### config.mk
export PLATFORM = asap7
export DESIGN_NAME = uart_tx_stream
export DESIGN_NICKNAME = d
export VERILOG_FILES = /design/src/rtl/uart_tx_stream.sv
export SDC_FILE = /design/constraint.sdc
export NUM_CORES = 1
export LEC_CHECK = 0
export ABC_AREA = 1
export BUFFER_PORTS_ARGS = -buffer_cell BUFx2_ASAP7_75t_R
export CORE_MARGIN = 1
export CORE_UTILIZATION = 65
export CORNER = BC
export DETAILED_ROUTE_END_ITERATION = 12
export GPL_TIMING_DRIVEN = 1
export PLACE_DENSITY = 0.85
export SLEW_MARGIN = 0
export SYNTH_ARGS = -nofsm -noshare
export SYNTH_HDL_FRONTEND = slang
export SYNTH_SLANG_ARGS = --single-unit
export TNS_END_PERCENT = 20
### constraint.sdc
# times in ps, capacitances in fF
create_clock -name clk -period 510 [get_ports clk]
set_clock_uncertainty 5 [all_clocks]
set_input_delay 102 -clock clk [delete_from_list [all_inputs] [get_ports clk]]
set_output_delay 102 -clock clk [all_outputs]
set_load 2 [all_outputs]
### src/rtl/uart_tx_stream.sv
// Byte+strobe stream sink: small FIFO feeding an 8N1 UART serialiser (LSB first).
// Bytes strobed while the FIFO is full are dropped and flagged with a one-cycle overflow pulse.
module uart_tx_stream #(
  parameter int CLK_HZ     = 50000000,
  parameter int BAUD       = 115200,
  parameter int FIFO_DEPTH = 4
) (
  input  logic       clk,
  input  logic       rst,
  input  logic [7:0] in_byte,
  input  logic       in_stb,
  output logic       tx,
  output logic       busy,
  output logic       fifo_full,
  output logic       overflow
);

  localparam int CLKS_PER_BIT = CLK_HZ / BAUD;
  localparam int BCNT_W       = (CLKS_PER_BIT > 1) ? $clog2(CLKS_PER_BIT) : 1;
  localparam int PTR_W        = (FIFO_DEPTH > 1) ? $clog2(FIFO_DEPTH) : 1;
  localparam int CNT_W        = PTR_W + 1;
  localparam logic [BCNT_W-1:0] BCNT_LAST = BCNT_W'(CLKS_PER_BIT - 1);
  localparam logic [CNT_W-1:0]  CNT_FULL  = CNT_W'(FIFO_DEPTH);

  typedef enum logic [1:0] {
    IDLE  = 2'd0,
    START = 2'd1,
    DATA  = 2'd2,
    STOP  = 2'd3
  } state_t;

  state_t              state_q, state_d;
  logic [BCNT_W-1:0]   bcnt_q, bcnt_d;
  logic [2:0]          bit_idx_q, bit_idx_d;
  logic [7:0]          shift_q, shift_d;
  logic [7:0]          mem_q [FIFO_DEPTH];
  logic [7:0]          mem_d [FIFO_DEPTH];
  logic [PTR_W-1:0]    wr_ptr_q, wr_ptr_d;
  logic [PTR_W-1:0]    rd_ptr_q, rd_ptr_d;
  logic [CNT_W-1:0]    count_q, count_d;
  logic                tx_q, tx_d;
  logic                busy_q, busy_d;
  logic                full_q, full_d;
  logic                ovf_q, ovf_d;
  logic                push, pop;

  // Next-state logic for FIFO bookkeeping, serialiser FSM and registered outputs
  always_comb begin
    state_d   = state_q;
    bcnt_d    = bcnt_q;
    bit_idx_d = bit_idx_q;
    shift_d   = shift_q;
    mem_d     = mem_q;
    wr_ptr_d  = wr_ptr_q;
    rd_ptr_d  = rd_ptr_q;
    count_d   = count_q;
    tx_d      = tx_q;

    // Full is judged on the start-of-cycle count, so a same-cycle pop never rescues a push
    push  = in_stb && (count_q != CNT_FULL);
    pop   = (state_q == IDLE) && (count_q != {CNT_W{1'b0}});
    ovf_d = in_stb && (count_q == CNT_FULL);

    if (push) begin
      mem_d[wr_ptr_q] = in_byte;
      wr_ptr_d        = wr_ptr_q + PTR_W'(1);
    end
    if (pop) begin
      rd_ptr_d = rd_ptr_q + PTR_W'(1);
    end

    case ({push, pop})
      2'b10:   count_d = count_q + CNT_W'(1);
      2'b01:   count_d = count_q - CNT_W'(1);
      default: count_d = count_q;
    endcase

    case (state_q)
      IDLE: begin
        tx_d      = 1'b1;
        bcnt_d    = {BCNT_W{1'b0}};
        bit_idx_d = 3'd0;
        if (pop) begin
          shift_d = mem_q[rd_ptr_q];
          state_d = START;
          tx_d    = 1'b0;
        end
      end
      START: begin
        if (bcnt_q == BCNT_LAST) begin
          bcnt_d    = {BCNT_W{1'b0}};
          bit_idx_d = 3'd0;
          state_d   = DATA;
          tx_d      = shift_q[0];
        end else begin
          bcnt_d = bcnt_q + BCNT_W'(1);
        end
      end
      DATA: begin
        if (bcnt_q == BCNT_LAST) begin
          bcnt_d  = {BCNT_W{1'b0}};
          shift_d = {1'b0, shift_q[7:1]};
          if (bit_idx_q == 3'd7) begin
            state_d = STOP;
            tx_d    = 1'b1;
          end else begin
            bit_idx_d = bit_idx_q + 3'd1;
            tx_d      = shift_q[1];
          end
        end else begin
          bcnt_d = bcnt_q + BCNT_W'(1);
        end
      end
      STOP: begin
        tx_d = 1'b1;
        if (bcnt_q == BCNT_LAST) begin
          bcnt_d  = {BCNT_W{1'b0}};
          state_d = IDLE;
        end else begin
          bcnt_d = bcnt_q + BCNT_W'(1);
        end
      end
      default: begin
        state_d = IDLE;
        tx_d    = 1'b1;
        bcnt_d  = {BCNT_W{1'b0}};
      end
    endcase

    busy_d = (state_d != IDLE) || (count_d != {CNT_W{1'b0}});
    full_d = (count_d == CNT_FULL);
  end

  // State and output registers; reset aborts any frame and empties the FIFO
  always_ff @(posedge clk or posedge rst) begin
    if (rst) begin
      state_q   <= IDLE;
      bcnt_q    <= {BCNT_W{1'b0}};
      bit_idx_q <= 3'd0;
      shift_q   <= 8'h00;
      for (int i = 0; i < FIFO_DEPTH; i++) begin
        mem_q[i] <= 8'h00;
      end
      wr_ptr_q  <= {PTR_W{1'b0}};
      rd_ptr_q  <= {PTR_W{1'b0}};
      count_q   <= {CNT_W{1'b0}};
      tx_q      <= 1'b1;
      busy_q    <= 1'b0;
      full_q    <= 1'b0;
      ovf_q     <= 1'b0;
    end else begin
      state_q   <= state_d;
      bcnt_q    <= bcnt_d;
      bit_idx_q <= bit_idx_d;
      shift_q   <= shift_d;
      mem_q     <= mem_d;
      wr_ptr_q  <= wr_ptr_d;
      rd_ptr_q  <= rd_ptr_d;
      count_q   <= count_d;
      tx_q      <= tx_d;
      busy_q    <= busy_d;
      full_q    <= full_d;
      ovf_q     <= ovf_d;
    end
  end

  assign tx        = tx_q;
  assign busy      = busy_q;
  assign fifo_full = full_q;
  assign overflow  = ovf_q;

endmodule

==> results of run 1 <==
-- sequential cells by signal (all words and copies together) (netlist names) --
signal,cells
busy,1
overflow,1
wr_ptr_q,2
bit_idx_q,3
fifo_full,1
state_q,2
tx,1
bcnt_q,9
rd_ptr_q,2
shift_q,8
mem_q,32
count_q,3
-- logic make-up after synthesis --
family                    synth area share, %
xor gates and xnor gates                 2.20
and+or+nand+nor                          23.5
buffers and inverters                    7.14
other                                  0.0847
AOI/OAI and AO/OA                        19.4
DFF                                      47.7
-- metrics by stage --
step                util [%]  setup slack (ps)  cell area, sq um  std cells  hold WS [ps]
global placement        73.3               267              56.1        489          32.7
finish                  75.5               266              57.8        505          33.4
global route            75.5               257              57.8        505          34.2
floorplan                  -               231              54.4        422          31.8
CTS                     75.5               266              57.8        505          33.5
detailed placement      73.3               265              56.1        489          33.3
-- worst max-delay path by stage --
stage          cells past startpoint          to
2_1_floorplan                      1          tx
5_1_grt                            5  shift_q[3]
3_5_place_dp                       7   mem_q[29]
4_1_cts                            5  shift_q[3]
3_3_place_gp                       7   mem_q[25]
6_report                           5  shift_q[3]
-- layout by cell type (no fill, tap or decap), types with 7 or more instances in the layout --
cell type and n:
DFFASRHQNx1 65, TIEHIx1 65, INVx1 47, NOR2x1 47
NAND2x1 41, AO21x1 40, BUFx2 24, OA21x2 23
AND3x1 16, OAI21x1 13, AOI21x1 13, NAND2x2 8
OAI22x1 7
-- layer usage --
metal  wire length [um]  vias to the layer above  global-route usage (%)
M7                    0                        -                       0
M6                    0                        0                       0
M5                   24                        0                    3.06
M4                   59                       23                    1.71
M3                  447                      159                    19.4
M2                  264                     1780                    17.2
M1                    -                     1228                       -
-- area by class of cell --
cell class              count  area share (%)
clock buffers              15            2.78
clock inverters             1           0.126
inverters                  52            4.09
multi-input cells         228            40.3
flip-flops and latches     65            42.7
well taps                  64            3.23
tie cells                  65            4.92
repair buffers             15            1.92
-- report_power, final --
group / switching, uW / leakage (uW) / internal [uW]
Sequential: 42.2 / 0.00760 / 247
Combinational: 129 / 0.0189 / 112
Clock: 64.9 / 0.00124 / 70.6
Total: 236 / 0.0278 / 429
==> flow_summary.json, run 1 <==
{
  "status": "completed",
  "tightest_slew_ps": 161,
  "fp.dieW_um": 10.9,
  "grt_max_degree": 37,
  "synth_area_sq_um": 51.6,
  "worst-r2r-cell-count": 5,
  "diodes": 0,
  "hp-class": "register to register",
  "holdCritStartpoint": "shift_q[4]",
  "postCtsSetupRepairBufs": 0,
  "clock_sink_count": 65,
  "wl_um": 794,
  "crit_chain": "NAND2x2 > AOI21x1 > AO21x1 > NAND2x1 > OAI21x1",
  "wl_per_cell_um": 1.57,
  "critPathKind": "register to register",
  "period_share_pct": 47.9,
  "setup_viol": 0,
  "die_h_um": 10.9,
  "ctsResizeCount": 0,
  "crit_required_ps": 542,
  "synth_flop_cell": "DFFASRHQNx1",
  "cp-startpoint": "state_q[0]",
  "core-area_sq_um": 76.5,
  "cp_max_fo": 15,
  "fin_setup_tns_ps": 0,
  "max_freq_mhz": 4090,
  "top_level_ports": 15,
  "area_growth_pct": 11.9,
  "cp.buffers_inverters": 0,
  "vias": 3190,
  "critPathArrivalTime_ps": 276,
  "io_buffers": 14,
  "route.detailed.drc": 0,
  "async_reset_ff_share_pct": 100,
  "multi_input_area_sq_um": 23.3,
  "max_slew_margin_pct": 49.5,
  "synth_common_cells": "DFFASRHQNx1 (65), INVx1 (48), NOR2x1 (47)",
  "regArea_sq_um": 24.6,
  "synthTopCellsByArea": "DFFASRHQNx1 (48%), NOR2x1 (8.0%), NAND2x1 (6.9%), AO21x1 (6.8%), OA21x2 (4.5%)",
  "cp-end-kind": "register",
  "synth_warnings": 1,
  "leakagePower_uw": 0.0278,
  "synth.ff_latch_count": 65,
  "drive_gt1_share_pct": 18.4,
  "total_power_uw": 665,
  "hold_violations": 0,
  "period_needed_ps": 244,
  "yosys.area.top_type_share_pct": 47.7,
  "place.gp.congestion": 0.549,
  "drv_cap": 0,
  "reg2reg_slack_ps": 266,
  "syn_area_per_cell_sq_um": 0.144,
  "rsz0062_at_grt": "false",
  "track_usage_pct": 8.54,
  "cts-root-buf": "BUFx2",
  "yosysMostFrequentCell": "DFFASRHQNx1",
  "yosysSeqAreaShare_pct": 47.7,
  "worstReg2RegEnd": "shift_q[3]",
  "ctsHoldBuffers": 0,
  "clk_latency_ps": 45,
  "cts_max_level": 3,
  "r2r_start": "state_q[0]",
  "power_density_nw_per_um2": 11500,
  "synthCells": 358,
  "clk_pin_slew_ps": 22,
  "ir_drop_mv": 2.56,
  "ys_types": 27,
  "yosysTopAreaCell": "DFFASRHQNx1",
  "holdPathStages": 1,
  "cpPeakStageDelay_ps": 75,
  "drtAntennaViolNets": 0,
  "fillers": 394,
  "dp_hpwl_um": 593,
  "grt_overflow": 0,
  "crit_family": "compound AO/OA/AOI/OAI gates",
  "dieArea_sq_um": 119,
  "rows": 32,
  "dr.pass1.iters": 4,
  "initial_core_util_pct": 67.5,
  "numCtsBuffers": 9,
  "cpMaxStageDelayCell": "DFFASRHQNx1",
  "start_kind": "register",
  "cts_tree": "done",
  "clockBufferDepth": 2,
  "holdPathEnd": "shift_q[4]",
  "grt_pass1_vias": 3083,
  "slew_violations": 0,
  "drtIter0Drc": 63,
  "nets": 447,
  "grt_pass1_wl_um": 1330,
  "via_per_inst": 6.32
}
(Power assumes the default switching activity.)
==> inputs of run 2 (changes only) <==
--- a/config.mk
+++ b/config.mk
@@ -8,11 +8,11 @@
 export ABC_AREA = 1
 export BUFFER_PORTS_ARGS = -buffer_cell BUFx2_ASAP7_75t_R
 export CORE_MARGIN = 1
-export CORE_UTILIZATION = 65
+export CORE_UTILIZATION = 62
 export CORNER = BC
 export DETAILED_ROUTE_END_ITERATION = 12
 export GPL_TIMING_DRIVEN = 1
-export PLACE_DENSITY = 0.85
+export PLACE_DENSITY = 0.82
 export SLEW_MARGIN = 0
 export SYNTH_ARGS = -nofsm -noshare
 export SYNTH_HDL_FRONTEND = slang
==> constraint.sdc (replaced) <==
# times in ps, capacitances in fF
create_clock -name clk -period 233 [get_ports clk]
set_clock_uncertainty 5 [all_clocks]
set_input_delay 46.6 -clock clk [delete_from_list [all_inputs] [get_ports clk]]
set_output_delay 46.6 -clock clk [all_outputs]
set_load 2 [all_outputs]
==> flow_summary.json, run 2 (synthesis gave the netlist of run 1 again) <==
{
  "track_usage_pct": 8.59,
  "cts_tree": "done",
  "rsz0062_at_grt": "false",
  "fillers": 419,
  "die_h_um": 11.1,
  "route.detailed.drc": 0,
  "cpPeakStageDelay_ps": 59,
  "drv_cap": 0,
  "max_slew_margin_pct": 67.1,
  "clk_latency_ps": 46,
  "rows": 33,
  "ir_drop_mv": 5.33,
  "crit_top_cell": "NAND2x2",
  "drive_gt1_share_pct": 19.6,
  "power_density_nw_per_um2": 24900,
  "cp_max_fo": 16,
  "dieArea_sq_um": 124,
  "fp.dieW_um": 11.1,
  "core-area_sq_um": 80.8,
  "fin_setup_tns_ps": 0,
  "clockBufferDepth": 2,
  "cp.buffers_inverters": 1,
  "drtAntennaViolNets": 0,
  "max_freq_mhz": 4710,
  "wl_m4_um": 87,
  "top_level_ports": 15,
  "period_needed_ps": 212,
  "crit_required_ps": 260,
  "cts-root-buf": "BUFx2",
  "regMostFlops": "mem_q",
  "period_share_pct": 91.1,
  "cp-end-kind": "register",
  "vias": 3175,
  "pre_cts_ws_ps": 27.5,
  "critPathKind": "register to register",
  "tightest_slew_ps": 105,
  "leakagePower_uw": 0.0287,
  "hp-class": "input pin to register",
  "cts_max_level": 3,
  "setup_viol": 0,
  "critPathArrivalTime_ps": 239,
  "clk_pin_slew_ps": 22,
  "place.gp.congestion": 0.540,
  "grt_max_degree": 44,
  "drtIter0Drc": 66,
  "dp_hpwl_um": 587,
  "largest_reg_flops": 32,
  "hold_violations": 0,
  "grt_pass1_wl_um": 1370,
  "nets": 455,
  "clock_sink_count": 65,
  "slew_violations": 0,
  "wl_m2_um": 294,
  "ctsResizeCount": 0,
  "wl_per_cell_um": 1.55,
  "grt_pass1_vias": 3053,
  "cpMaxStageDelayCell": "DFFASRHQNx1",
  "wl_um": 796,
  "reg.largest.list": "mem_q: 32 flops, bcnt_q: 9 flops, shift_q: 8 flops",
  "layout_common_cells": "DFFASRHQNx1 (65), TIEHIx1 (65), INVx1 (47), NOR2x1 (47), NAND2x1 (41)",
  "status": "completed",
  "dr_wl_m3_um": 394,
  "grt_overflow": 0,
  "initial_core_util_pct": 63.9,
  "numCtsBuffers": 9,
  "crit_chain": "NAND2x2 > OAI21x1 > INVx2 > AND2x4 > NAND2x2 > NAND2x1 > OA21x2",
  "start_kind": "register",
  "worst_slack_ps": 20.7,
  "via_per_inst": 6.18,
  "crit_family": "simple AND/OR/NAND/NOR gates",
  "postCtsSetupRepairBufs": 0,
  "area_growth_pct": 13.1,
  "io_buffers": 14,
  "dr.pass1.iters": 3,
  "diodes": 0
}
==> run 2: final timing paths <==
path | start | to | slack, ps | cells after the start
worst max-delay path | count_q[0] | mem_q[27] | 21 | 7
worst min-delay path | in_stb | overflow | 7 | 2
worst max register to register | count_q[0] | mem_q[27] | 21 | 7
worst min register to register | shift_q[7] | shift_q[7] | 34 | 1
max in group asynchronous | rst | mem_q[19] | 145 | 4
min in group asynchronous | rst | bcnt_q[0] | 7 | 3
==> run 2: repair_timing <==
action | 4_1_cts | 5_1_grt
hold endpoints to repair | 7 | 0
hold buffers | 1 | 0
endpoints found under the setup margin | 0 | 0
==> run 2: worst reg2reg max path, delay by kind of cell, from the launching register on <==
family	cells	stage delay, ps
compound gates	2	42
buf+inv	1	15
flops	1	59
simple gates	4	79
==> run 2: area by class of cell <==
type	instances	area [sq um]	share of cell area, %
clock inverters	1	0.0729	0.125
well taps	66	1.92	3.30
repair buffers	23	1.79	3.07
flip-flops and latches	65	24.6	42.2
clock buffers	14	1.50	2.57
multi-input cells	228	23.3	39.8
inverters	52	2.36	4.04
tie cells	65	2.84	4.87
==> run 2: stage by stage <==
step / utilization (%) / total power (uW) / hold slack, ps / instance area [sq um] / instances
floorplan: - / 1130 / 31.8 / 54.4 / 422
global placement: 70.2 / 1160 / 32.9 / 56.7 / 498
detailed placement: 70.2 / 1170 / 33.5 / 56.7 / 498
CTS: 72.2 / 1450 / 5.32 / 58.4 / 514
global route: 72.2 / 1500 / 3.57 / 58.4 / 514
finish: 72.2 / 1450 / 7.14 / 58.4 / 514
==> run 2: metal layers <==
layer / global-route usage (%) / part of all wire [%] / up-vias
M1: - / - / 1241
M4: 2.02 / 11 / 21
M2: 20.0 / 37 / 1735
M5: 2.82 / 2.4 / 0
M3: 17.2 / 49 / 178
M7: 0 / 0 / -
M6: 0 / 0 / 0
==> run 2: power breakdown <==
group / total [uW] / switching [uW] / leakage [uW] / internal [uW]
clock network: 296 / 145 / 0.00121 / 151
logic: 524 / 279 / 0.0199 / 245
registers: 632 / 92.1 / 0.00760 / 540
total: 1450 / 516 / 0.0287 / 936
